===== src/rtl/fu_mul_sequencer.sv =====
// Shift-and-add multiply controller that borrows the shared function unit for WIDTH iterations.
// Optional signed support is compiled in with FU_MUL_SIGNED_EN.
module fu_mul_sequencer #(
  parameter int unsigned WIDTH   = 32,
  parameter logic [4:0]  FS_PASS = 5'b00000,
  parameter logic [4:0]  FS_ADD  = 5'b00010,
  parameter logic [4:0]  FS_SUB  = 5'b00101
) (
  input  logic                 clk,
  input  logic                 rst,
  input  logic                 start,
`ifdef FU_MUL_SIGNED_EN
  input  logic                 op_signed,
`endif
  input  logic [WIDTH-1:0]     op_a,
  input  logic [WIDTH-1:0]     op_b,
  output logic                 busy,
  output logic                 done,
  output logic [2*WIDTH-1:0]   product,
  output logic                 prod_zero,
  output logic [WIDTH-1:0]     fu_a,
  output logic [WIDTH-1:0]     fu_b,
  output logic [4:0]           fu_fs,
  output logic [4:0]           fu_sh,
  input  logic [WIDTH-1:0]     fu_f,
  input  logic                 fu_c,
  input  logic                 fu_n,
  input  logic                 fu_v
);

  typedef enum logic [1:0] {StIdle, StIter, StDone} state_e;

  localparam logic [4:0] LastCnt = 5'(WIDTH - 1);

  state_e               state_q, state_d;
  logic [WIDTH-1:0]     m_q, m_d;
  logic [WIDTH-1:0]     p_q, p_d;
  logic [WIDTH-1:0]     q_q, q_d;
  logic [4:0]           cnt_q, cnt_d;
  logic [2*WIDTH-1:0]   prod_q, prod_d;
  logic                 zero_q, zero_d;
  logic                 signed_mode;
  logic                 shift_in;
  logic                 last_iter;
  logic [2*WIDTH-1:0]   pq_next;

`ifdef FU_MUL_SIGNED_EN
  logic sgn_q, sgn_d;
  assign signed_mode = sgn_q;
`else
  logic unused_flags;
  assign unused_flags = fu_n ^ fu_v;
  assign signed_mode  = 1'b0;
`endif

  assign last_iter = (cnt_q == LastCnt);

  // Signed mode sign-extends on PASS and uses the true sum sign (N^V) on ADD/SUB.
  always_comb begin
    shift_in = 1'b0;
    if (signed_mode) begin
      shift_in = q_q[0] ? (fu_n ^ fu_v) : p_q[WIDTH-1];
    end else begin
      shift_in = q_q[0] ? fu_c : 1'b0;
    end
  end

  assign pq_next = {shift_in, fu_f, q_q[WIDTH-1:1]};

  always_comb begin
    state_d = state_q;
    m_d     = m_q;
    p_d     = p_q;
    q_d     = q_q;
    cnt_d   = cnt_q;
    prod_d  = prod_q;
    zero_d  = zero_q;
`ifdef FU_MUL_SIGNED_EN
    sgn_d   = sgn_q;
`endif
    busy    = (state_q != StIdle);
    done    = (state_q == StDone);
    fu_a    = '0;
    fu_b    = '0;
    fu_fs   = FS_PASS;
    fu_sh   = 5'd0;

    case (state_q)
      StIdle: begin
        if (start) begin
          state_d = StIter;
          m_d     = op_a;
          q_d     = op_b;
          p_d     = '0;
          cnt_d   = 5'd0;
`ifdef FU_MUL_SIGNED_EN
          sgn_d   = op_signed;
`endif
        end
      end
      StIter: begin
        fu_a = p_q;
        fu_b = m_q;
        if (q_q[0]) begin
          fu_fs = (signed_mode && last_iter) ? FS_SUB : FS_ADD;
        end
        {p_d, q_d} = pq_next;
        cnt_d      = cnt_q + 5'd1;
        if (last_iter) begin
          state_d = StDone;
          prod_d  = pq_next;
          zero_d  = (pq_next == '0);
        end
      end
      StDone: begin
        state_d = StIdle;
      end
      default: begin
        state_d = StIdle;
      end
    endcase
  end

  always_ff @(posedge clk) begin
    if (rst) begin
      state_q <= StIdle;
      m_q     <= '0;
      p_q     <= '0;
      q_q     <= '0;
      cnt_q   <= 5'd0;
      prod_q  <= '0;
      zero_q  <= 1'b1;
`ifdef FU_MUL_SIGNED_EN
      sgn_q   <= 1'b0;
`endif
    end else begin
      state_q <= state_d;
      m_q     <= m_d;
      p_q     <= p_d;
      q_q     <= q_d;
      cnt_q   <= cnt_d;
      prod_q  <= prod_d;
      zero_q  <= zero_d;
`ifdef FU_MUL_SIGNED_EN
      sgn_q   <= sgn_d;
`endif
    end
  end

  assign product   = prod_q;
  assign prod_zero = zero_q;

endmodule


===== config.mk =====
export PLATFORM = ihp-sg13g2
export DESIGN_NAME = fu_mul_sequencer
export DESIGN_NICKNAME = d
export VERILOG_FILES = /design/src/rtl/fu_mul_sequencer.sv
export SDC_FILE = /design/constraint.sdc
export NUM_CORES = 1
export LEC_CHECK = 0
export ABC_AREA = 1
export CAP_MARGIN = 40
export CORE_UTILIZATION = 24
export CTS_CLUSTER_SIZE = 4
export DETAILED_ROUTE_END_ITERATION = 16
export DONT_BUFFER_PORTS = 1
export SYNTH_ARGS = -nofsm -noshare
export SYNTH_HDL_FRONTEND = slang
export SYNTH_SLANG_ARGS = --single-unit

===== constraint.sdc =====
create_clock -name clk -period 1.2 [get_ports clk]
set_input_delay 0.06 -clock clk [delete_from_list [all_inputs] [get_ports clk]]
set_output_delay 0.06 -clock clk [all_outputs]
set_load 0.005 [all_outputs]

# Word level (Yosys, flattened, before mapping)

Cells that the tools add are included.

Add/subtract/negate cells: 1
Equality and inequality tests: 5
Mux-type cells: 14
Reductions and logical operators: 8

Operators with widths:

| kind                  | number |
|---|---|
| $mux W32              | 4 |
| $pmux W32 S2          | 2 |
| $logic_not A64 Y1     | 1 |
| $pmux W5 S2           | 1 |
| $mux W2               | 4 |
| $reduce_and A2 Y1     | 4 |
| $add A5 B1 Y5 const B | 1 |
| $eq A5 B5 Y1 const B  | 1 |
| $mux W5               | 1 |
| $ne A2 B2 Y1 const B  | 2 |
| $pmux W2 S2           | 1 |
| $reduce_bool A2 Y1    | 2 |
| $eq A2 B1 Y1 const B  | 1 |
| $eq A2 B2 Y1 const B  | 1 |
| $logic_not A2 Y1      | 1 |
| $mux W1               | 1 |

Bits in registers: 168
Input bits: 102
Output and inout port bits: 141
Logic and storage cells: 35

# Logic depth before layout (Yosys ltp)

Gate-level depths: netlist (run 1).

Depth in word-level cells: 3
Depth in mapped cells: 9
Gate-level depth less buffers: 7

# Worst setup path before layout (run 1)

OpenSTA, ideal clock, no wires.

Path kind: register -> register
Start: register state_q[0]
End: register prod_q[44], in the netlist product[44]
Library setup time: 0.127 ns
Arrival time: 0.818 ns
Required time: 1.073 ns
Slack: 0.256 ns
Stages on the path, launching flop included: 10
Path buffers: 3
Period minus slack after synthesis: 0.944 ns
Path through: dfrbpq_1 inv_1 nor2_2 nand3_1 buf_2 inv_2 nand2_2 buf_4 buf_4 o21ai_1

Word-level cells in the longest chain between the ends: 2

RTL lines:

| element                            | RTL line | RTL |
|---|---|---|
| start, declared                    | 35       | `state_e state_q, state_d;` |
| start signal, assigned             | 126      | `state_q <= StIdle;` |
| start signal, assigned             | 137      | `state_q <= state_d;` |
| $eq A2 B1 Y1                       | 88       | `case (state_q)` |
| $reduce_and A2 Y1 (no source line) | --       |  |
| end signal, assigned               | 142      | `prod_q <= prod_d;` |
| end, declared                      | 40       | `logic [2*WIDTH-1:0] prod_q, prod_d;` |

No other way between the ends.
A chain may end at the register's enable or synchronous reset.

# Worst setup path in the final report (run 1)

Start: register state_q[0]
End: output fu_b[3]

Word-level cells in the longest chain between the ends: 2

RTL lines:

| element       | RTL line | RTL |
|---|---|---|
| $eq A2 B1 Y1  | 88       |  |
| $mux W32      | 88       |  |
| end, declared | 22       | `output logic [WIDTH-1:0] fu_b,` |

No other way between the ends.

==> results of run 1 <==
==> registers in the layout (all words and copies together), names as in the netlist <==
register and flops:
prod_zero 1, m_q 32, q_q 32, p_q 32, product 64, cnt_q 5
state_q 2
==> worst max-delay path, cell delays in order, from the launching register on <==
cell and delay (ns):
dfrbpq_2 0.20, inv_4 0.03, nor2_2 0.07, buf_8 0.09, inv_8 0.04, buf_8 0.09
buf_16 0.08, buf_16 0.08, nor2_2 0.07
==> power by group through the flow <==
stage                     combinational, mW  sequential, mW  clock (mW)
after floorplan                       0.645            8.06           0
after global placement                0.861            8.09           0
after detailed placement              0.878            8.10           0
after CTS                              1.24            8.04        6.06
after global routing                   1.56            8.05        6.33
final                                  1.40            8.04        5.91
==> synth_stat cells <==
| library cell | instances |
|---|---|
| a21o_1 | 6 |
| a21oi_1 | 116 |
| a22oi_1 | 37 |
| buf_1 | 42 |
| buf_2 | 29 |
| buf_4 | 5 |
| dfrbpq_1 | 168 |
| inv_1 | 126 |
| inv_2 | 4 |
| nand2_1 | 61 |
| nand2_2 | 1 |
| nand3_1 | 40 |
| nor2_1 | 110 |
| nor2_2 | 1 |
| nor2b_1 | 35 |
| nor3_1 | 3 |
| nor4_1 | 3 |
| o21ai_1 | 125 |
| tiehi | 1 |
| tielo | 1 |
==> placed cells by master (no fill, tap or decap), types with 27 or more instances in the layout <==
| cell type | n |
|---|---|
| buf_8 | 52 |
| nand3_1 | 40 |
| nor2b_2 | 27 |
| a21oi_1 | 115 |
| a22oi_1 | 37 |
| tiehi | 168 |
| dlygate4sd3_1 | 99 |
| inv_1 | 133 |
| nor2_1 | 82 |
| nand2_1 | 60 |
| o21ai_1 | 125 |
| dfrbpq_1 | 166 |
| nor2_2 | 29 |
| buf_1 | 58 |
==> layout make-up <==
type                    instances  area, µm²  area share, %
clock inverters                 8       43.5          0.216
inverters                     130        735           3.65
repair buffers                229       3450           17.1
multi-input cells             538       4880           24.3
clock buffers                  49       1500           7.47
tie cells                     177       1280           6.38
flip-flops and latches        168       8230           40.9
==> kinds of logic after synthesis <==
group / share of synthesized area [%]
compound gates: 18.7
buf+inv: 9.50
other cells: 0.102
simple gates: 14.0
flops: 57.7
==> timing repair <==
| item | in CTS | in global routing |
|---|---|---|
| pin swaps | 4 | 9 |
| endpoints found under the hold margin | 136 | 70 |
| hold buffers | 68 | 32 |
| setup endpoints to repair | 137 | 170 |
| setup buffers | 7 | 9 |
| gates resized for setup | 102 | 56 |
==> how the worst min path moves through the flow <==
stage               slack (ns)                       end  depth (start not counted)  startpoint
CTS                      -0.23      q_q[11]$_SDFFE_PP0P_                          1         rst
detailed placement        0.18  product[59]$_SDFFE_PP0P_                          2    fu_f[28]
floorplan                 0.17  product[32]$_SDFFE_PP0P_                          2     fu_f[1]
global placement          0.17       p_q[2]$_SDFFE_PP0P_                          1         rst
finish                   0.007    prod_zero$_SDFFE_PP1P_                          5    fu_f[30]
global route              0.01    prod_zero$_SDFFE_PP1P_                          5    fu_f[30]
==> per-layer routing <==
layer	track usage [%]	vias to the layer above
Metal3	9.87	178
Metal5	0	-
Metal4	0.0777	0
Metal1	-	3694
Metal2	15.9	3241
==> flow_summary.yaml, run 1 <==
status:
  status: "finished, violations left"
  failed_checks: "max-fanout violations"
place:
  placedCellCount: 1127
  place_area_um2: 15900
  gp_congestion: 0.523
  post-place-ws_ns: -0.196
  hpwl_um: 28100
  io_buffers: 0
timing:
  timing.final.ws_setup_ns: 0.0289
  tns_ns: 0
  relSlewSlack_pct: 91.7
  drv_slew: 0
  rsz0062_at_grt: "yes"
  period_needed_ns: 1.17
  setup_viol: 0
  final_hold_viol_count: 0
  period_share_pct: 97.6
  skew_ns: 0.0104
  fmax_mhz: 854
  tightest_slew_ns: 0.208
  drv_fanout: 2
  timing.hold.ws_ns: 0.00687
global_routing:
  grt_pass1_vias: 6922
  grt_use_total_pct: 6.31
  grt_max_degree: 72
  grt.overflow.total: 0
  grt_pass1_wl_um: 54300
  antenna_found_initial: 0
route:
  avgViaCountPerCell: 5.48
  drt-pass1-iter-count: 5
  wirelength_um: 38500
  drt-metal2-wl_um: 20700
  route.metal3.wl_um: 16500
  vias: 7113
  highest_layer: "Metal4"
  wire_per_inst_um: 29.6
  route.metal4.wl_um: 1190
  final_antenna_net_count: 0
  drtIter0Drc: 503
  route.detailed.drc: 0
pwr:
  power_density_nw_per_um2: 762
  intPower_mw: 12.6
  fin_total_pwr_mw: 15.4
  switching_share_pct: 18.1
  power_switching_mw: 2.78
  seq_power_share_pct: 52.4
  p_leak_nw: 2570
  ir_worst_vdd_v: 0.0190
  pwr-share-comb_pct: 9.2
  pwr-share-clk_pct: 38.5
finish:
  layout.nets: 1395
  final.fill_count: 3733
  area_growth_syn_to_layout_pct: 41.1
  antenna_cells: 0
  post-route-util_pct: 34.2
  final_cells: 1299
  final_area_um2: 20100
  drive_above_1_share_pct: 14.5
clocking:
  clk_latency_ns: 0.38
  clock_path_buffers: 3
  clkSinkCount: 168
  htree_num_levels: 5
  root_buffer: "buf_8"
  cts_tree: "built"
  clkTransAtPathRegs_ns: 0.03
  cts_made_buffers: 49
critical_path:
  crit_end: "fu_b[3]"
  startpoint: "state_q[0]$_SDFFE_PP0P_"
  worstPathRequired_ns: 1.14
  worst-r2r-cell-count: 9
  crit-reg2reg-launch: "state_q[0]$_SDFFE_PP0P_"
  crit_fanout: 8
  reg2reg_to: "m_q[13]$_SDFFE_PP0P_"
  end_kind: "output port"
  path_class: "register to output port"
  worst_setup_path_start_kind: "register"
  rrSetupSlack_ns: 0.04
  critPathArrivalTime_ns: 1.11
flow_run:
  drv_cap: 0
floorplan:
  initial_utilization_pct: 24.2
  coreArea_um2: 58900
  die_w_um: 279
  tap_cells: 0
  die_h_um: 279
  die_area_um2: 77700
  io_pins: 243
  rows: 64
worst_hold_path:
  hold_class: "input pin to register"
yosys:
  yosysWarnings: 1
  ys_ff_latch: 168
  synth.area.top_cells: "dfrbpq_1, o21ai_1, a21oi_1"
  ys_seq_area_share_pct: 57.7
  avgSynthCellArea_um2: 15.6
  synth_area_um2: 14300
  synth_top_area_cell: "dfrbpq_1"
  synth.distinct_cells: 20
  yosysTopAreaCellShare_pct: 57.7
  syn_inst: 914
No activity file was read; power rests on OpenSTA's default activity.
==> run 2: changes to the inputs <==
- CORE_MARGIN: default -> 22
- CORE_UTILIZATION: 24 -> 60
- PLACE_DENSITY: default -> 0.8
==> run 2 against run 1 <==
  * The run ends with max-fanout violations, negative setup slack unresolved
  * Worst setup slack worse by 0.087 ns
  * Global-route usage is 5.5 points higher
  * Die area is 49% lower
  * Critical path type is now register to register
  * Clock-buffer cell count stayed put
==> flow_summary.yaml, run 2 (same netlist as run 1, synthesis figures left out) <==
status:
  status: "finished, violations left"
  failed_checks: "max-fanout violations, negative setup slack"
timing:
  fmax_mhz: 795
  drv_fanout: 2
  timing.final.ws_setup_ns: -0.0581
  rsz0062_at_grt: "yes"
  setup_viol: 1
  period_needed_ns: 1.26
  drv_slew: 0
  tightest_slew_ns: 0.194
  final_hold_viol_count: 0
  period_share_pct: 105
  relSlewSlack_pct: 92.2
  timing.hold.ws_ns: 0.0230
  skew_ns: 0.00967
critical_path:
  worst_setup_path_start_kind: "register"
  critPathArrivalTime_ns: 1.47
  critPathTopFamily: "buffers and inverters"
  crit-reg2reg-launch: "state_q[0]$_SDFFE_PP0P_"
  end_kind: "register"
  crit_fanout: 7
  reg2reg_to: "product[53]$_SDFFE_PP0P_"
  path_buf_inv: 5
  rrSetupSlack_ns: -0.06
  cpPeakStageDelay_ns: 0.20
  path_class: "register to register"
  cpMaxStageDelayCell: "dfrbpq_2"
  cp_cell_sequence: "inv_4, nor2_2, buf_2, nand3_1, inv_2, nand2_2, buf_8, buf_4, o21ai_1"
  worst-r2r-cell-count: 9
  worstPathRequired_ns: 1.41
clocking:
  cts_tree: "built"
  clk_latency_ns: 0.38
  clkTransAtPathRegs_ns: 0.03
  root_buffer: "buf_8"
  cts_made_buffers: 49
  clock_path_buffers: 3
  clkSinkCount: 168
  htree_num_levels: 5
route:
  avgViaCountPerCell: 6.14
  vias: 7920
  final_antenna_net_count: 0
  route.detailed.drc: 0
  wire_per_inst_um: 31.2
  drt-pass1-iter-count: 4
  wirelength_um: 40200
  drtIter0Drc: 793
finish:
  layout_commonest_cell: "tiehi"
  layout.nets: 1385
  area_growth_syn_to_layout_pct: 38.7
  layout_common_cells: "tiehi, dfrbpq_1, inv_1"
  post-route-util_pct: 85.0
  final_cells: 1289
  largest_reg_flops: 64
  drive_above_1_share_pct: 12.4
  antenna_cells: 0
  final_area_um2: 19800
pwr:
  seq_power_share_pct: 52.6
  power_switching_mw: 2.81
  switching_share_pct: 18.3
  intPower_mw: 12.5
  pwr-share-comb_pct: 9.0
  p_leak_nw: 406
  ir_worst_vdd_v: 0.0162
  power_density_nw_per_um2: 773
  pwr-share-clk_pct: 38.4
global_routing:
  grt.overflow.total: 0
  grt_pass1_vias: 7038
  grt_pass1_wl_um: 52300
  grt_use_total_pct: 11.8
  antenna_found_initial: 0
  grt_max_degree: 72
worst_hold_path:
  hold_class: "input pin to register"
  whs_endpoint: "prod_zero$_SDFFE_PP1P_"
  hold_start: "fu_f[9]"
  min_path_cells: 7
place:
  place_area_um2: 15800
  io_buffers: 0
  placedCellCount: 1122
  hpwl_um: 24400
  gp_congestion: 0.574
floorplan:
  initial_utilization_pct: 61.2
  die_w_um: 198
  die_h_um: 198
  coreArea_um2: 23300
  io_pins: 243
  tap_cells: 0
  rows: 40
  die_area_um2: 39300
flow_run:
  drv_cap: 0
-- run 2: timing repair --
item | 4_1_cts | 5_1_grt
resized for setup | 58 | 66
setup endpoints to repair | 64 | 118
setup buffers | 3 | 7
pin swaps | 3 | 12
endpoints found under the hold margin | 135 | 70
hold buffers | 66 | 35
-- run 2: power by group through the flow --
| stage | Combinational [mW] | Clock (mW) | Sequential (mW) |
|---|---|---|---|
| after floorplan | 0.645 | 0 | 8.06 |
| after global placement | 0.828 | 0 | 8.09 |
| after detailed placement | 0.852 | 0 | 8.09 |
| after CTS | 1.11 | 5.83 | 8.03 |
| after global routing | 1.49 | 6.12 | 8.06 |
| final | 1.38 | 5.88 | 8.05 |
-- run 2: metal layers --
metal | part of all wire [%] | wire (µm) | vias up | track usage [%]
Metal1 | - | - | 3678 | -
Metal2 | 52 | 20900 | 3765 | 30.9
Metal3 | 40 | 16100 | 469 | 17.5
Metal4 | 7.6 | 3060 | 8 | 0.557
Metal5 | 0.10 | 40 | - | 0
-- run 2: worst register-to-register path: stages, from the launching register on --
cell and delay, ns:
dfrbpq_2 0.20, inv_4 0.04, nor2_2 0.06, buf_2 0.09, nand3_1 0.16, inv_2 0.09
nand2_2 0.08, buf_8 0.12, buf_4 0.10, o21ai_1 0.17
-- run 2: layout make-up --
type / count / area [µm²]
clock inverter: 8 / 43.5
multi-input combinational: 538 / 4840
sequential: 168 / 8230
inverter: 130 / 720
fill: 725 / 3500
tie: 177 / 1280
clock buffer: 49 / 1500
timing repair buffer: 219 / 3170
-- run 2: stage by stage --
step	TNS (ns)	total power [mW]	setup WS, ns
5_1_grt	-2.51	15.7	-0.120
3_3_place_gp	0	8.91	0.0772
6_report	-0.0581	15.3	-0.0581
3_5_place_dp	0	8.94	0.0347
2_1_floorplan	0	8.70	0.256
4_1_cts	-0.0615	15.0	-0.00908
-- run 2: worst max-delay path by stage --
stage,start,endpoint,cells past startpoint
5_1_grt,state_q[0]$_SDFFE_PP0P_,product[53]$_SDFFE_PP0P_,9
2_1_floorplan,state_q[0]$_SDFFE_PP0P_,product[44]$_SDFFE_PP0P_,9
6_report,state_q[0]$_SDFFE_PP0P_,product[53]$_SDFFE_PP0P_,9
4_1_cts,state_q[0]$_SDFFE_PP0P_,fu_b[8],8
3_3_place_gp,state_q[0]$_SDFFE_PP0P_,p_q[17]$_SDFFE_PP0P_,7
3_5_place_dp,state_q[0]$_SDFFE_PP0P_,p_q[17]$_SDFFE_PP0P_,7
==> run 3: changes to the inputs <==
- ABC_AREA: 1 -> default
- CTS_CLUSTER_DIAMETER: default -> 40
==> run 3 against run 2 <==
  * The flow finishes with violations (negative hold slack, max-fanout violations, negative setup slack)
  * Power down 3.7%
  * Register-to-register slack better by 0.04 ns
  * Non-clock buffer count down 53
  * Critical path depth down 4
  * Worst setup slack better by 0.038 ns
  * Wire length down 5.5%
  * Clock skew about the same
  * Clock-buffer cell count unchanged
  * Maximum frequency up 3.1%
  * Synthesized cell count down 2.4%
  * Critical path type is now register to output port
  * Largest cell class unchanged
==> flow_summary.yaml, run 3 <==
timing:
  fmax_mhz: 819
  setup_viol: 6
  relSlewSlack_pct: 89.2
  drv_fanout: 1
  timing.final.ws_setup_ns: -0.0204
  period_share_pct: 102
  drv_slew: 0
  skew_ns: 0.0100
  period_needed_ns: 1.22
  rsz0062_at_grt: "yes"
  tightest_slew_ns: 0.270
  tns_ns: -0.0718
  final_hold_viol_count: 168
  timing.hold.ws_ns: -0.242
place:
  hpwl_um: 24900
  post-place-ws_ns: -0.0737
  io_buffers: 0
  gp_congestion: 0.566
yosys:
  synth_top_area_cell: "dfrbpq_1"
  synth.top_cells.by_count: "nand2_1, dfrbpq_1, a21oi_1"
  avgSynthCellArea_um2: 16.1
  yosysMostFrequentCell: "nand2_1"
  syn_inst: 892
  synth.distinct_cells: 28
  synth_ff_type: "dfrbpq_1"
  yosysWarnings: 1
  yosysTopAreaCellShare_pct: 57.3
  synth_area_um2: 14400
  ys_seq_area_share_pct: 57.3
  synth.area.top_cells: "dfrbpq_1, nand2_1, a21oi_1"
  ys_ff_latch: 168
clocking:
  htree_num_levels: 5
  cts_made_buffers: 49
  ctsHoldBuffers: 61
  clkSinkCount: 168
  clkTransAtPathRegs_ns: 0.03
  clock_path_buffers: 3
  root_buffer: "buf_8"
  cts_tree: "built"
  clk_latency_ns: 0.37
global_routing:
  grt_max_degree: 169
  grt_use_total_pct: 11.7
  antenna_found_initial: 0
  grt.overflow.total: 0
  grt_pass1_wl_um: 51600
  grt_pass1_vias: 6960
critical_path:
  startpoint: "state_q[0]$_SDFFE_PP0P_"
  end_kind: "output port"
  rrSetupSlack_ns: -0.02
  reg2reg_to: "product[46]$_SDFFE_PP0P_"
  worst_setup_path_start_kind: "register"
  critPathArrivalTime_ns: 1.16
  worst-r2r-cell-count: 8
  crit-reg2reg-launch: "state_q[0]$_SDFFE_PP0P_"
  path_class: "register to output port"
  crit_fanout: 8
  crit_end: "fu_a[10]"
  worstPathRequired_ns: 1.14
route:
  wirelength_um: 37900
  wire_per_inst_um: 31.5
  vias: 7354
  drtIter0Drc: 547
  drt-pass1-iter-count: 5
  avgViaCountPerCell: 6.10
  final_antenna_net_count: 0
  route.detailed.drc: 0
floorplan:
  die_area_um2: 39500
  die_w_um: 199
  tap_cells: 0
  rows: 40
  io_pins: 243
  initial_utilization_pct: 61.5
  die_h_um: 199
  coreArea_um2: 23400
pwr:
  power_density_nw_per_um2: 773
  ir_worst_vdd_v: 0.0177
  p_leak_nw: 428
finish:
  largest_reg_flops: 64
  layout_common_cells: "nand2_1, dfrbpq_1, tiehi"
  multi_input_area_um2: 5470
  antenna_cells: 0
  drive_above_1_share_pct: 12.8
  area.sequential_um2: 8230
  layout_commonest_cell: "nand2_1"
  final.fill_count: 845
  area_growth_syn_to_layout_pct: 32.7
  layout.nets: 1301
flow_run:
  drv_cap: 0
worst_hold_path:
  hold_class: "input pin to register"
status:
  failed_checks: "negative hold slack, max-fanout violations, negative setup slack"
  status: "finished, violations left"
-- run 3: metal layers --
layer   track usage, %  wire (µm)
Metal2            30.3      19600
Metal5               0         41
Metal4           0.136       2380
Metal3            17.6      15900
-- run 3: critical path, stage by stage, from the launching register on --
cell and delay (ns):
dfrbpq_1 0.18, nor2b_2 0.15, buf_8 0.12, buf_16 0.08, buf_1 0.12, and2_2 0.15
-- run 3: logic make-up (layout without fill, tap and decap cells) --
group,count (synthesis),count (layout),share of synthesized area [%]
DFF,168,168,57.3
xor gates and xnor gates,3,3,0.303
buffers and inverters,105,243,5.52
and+or+nand+nor,432,432,24.1
other,2,177,0.101
AOI/OAI and AO/OA,182,182,12.7
-- run 3: stage by stage --
stage / area (µm²) / hold slack [ns] / cells / power (mW) / utilization (%)
finish: 19100 / -0.242 / 1205 / 14.7 / 81.6
global route: 19100 / -0.246 / 1205 / 15.1 / 81.6
CTS: 18700 / -0.221 / 1198 / 14.6 / 80.1
detailed placement: 15800 / 0.169 / 1075 / 8.62 / 67.7
global placement: 15800 / 0.164 / 1073 / 8.60 / 67.7
floorplan: 15600 / 0.166 / 1067 / 8.48 / -
-- run 3: layout make-up --
cell class / instances / share of cell area [%]
multi-input combinational: 617 / 28.7
clock buffer: 49 / 7.89
clock inverter: 8 / 0.228
sequential: 168 / 43.1
timing repair buffer: 166 / 12.8
tie: 177 / 6.73
inverter: 20 / 0.580
-- run 3: what timing repair did --
action / CTS / global route
pin swaps: 9 / 3
endpoints found under the setup margin: 68 / 122
setup buffers: 5 / 9
resized for setup: 51 / 67
endpoints found under the hold margin: 168 / 168
-- run 3: worst min-delay path by stage --
stage,from,end,slack (ns),depth (start not counted)
6_report,rst,m_q[6]$_SDFFE_PP0P_,-0.24,1
5_1_grt,rst,m_q[6]$_SDFFE_PP0P_,-0.25,1
4_1_cts,rst,m_q[9]$_SDFFE_PP0P_,-0.22,1
3_5_place_dp,op_a[19],m_q[19]$_SDFFE_PP0P_,0.17,2
3_3_place_gp,rst,m_q[6]$_SDFFE_PP0P_,0.16,1
2_1_floorplan,op_a[0],m_q[0]$_SDFFE_PP0P_,0.17,2
-- run 3: report_power, final --
| part | internal, mW | switching [mW] |
|---|---|---|
| Sequential | 7.84 | 0.0997 |
| Combinational | 0.442 | 0.493 |
| Clock | 3.97 | 1.89 |
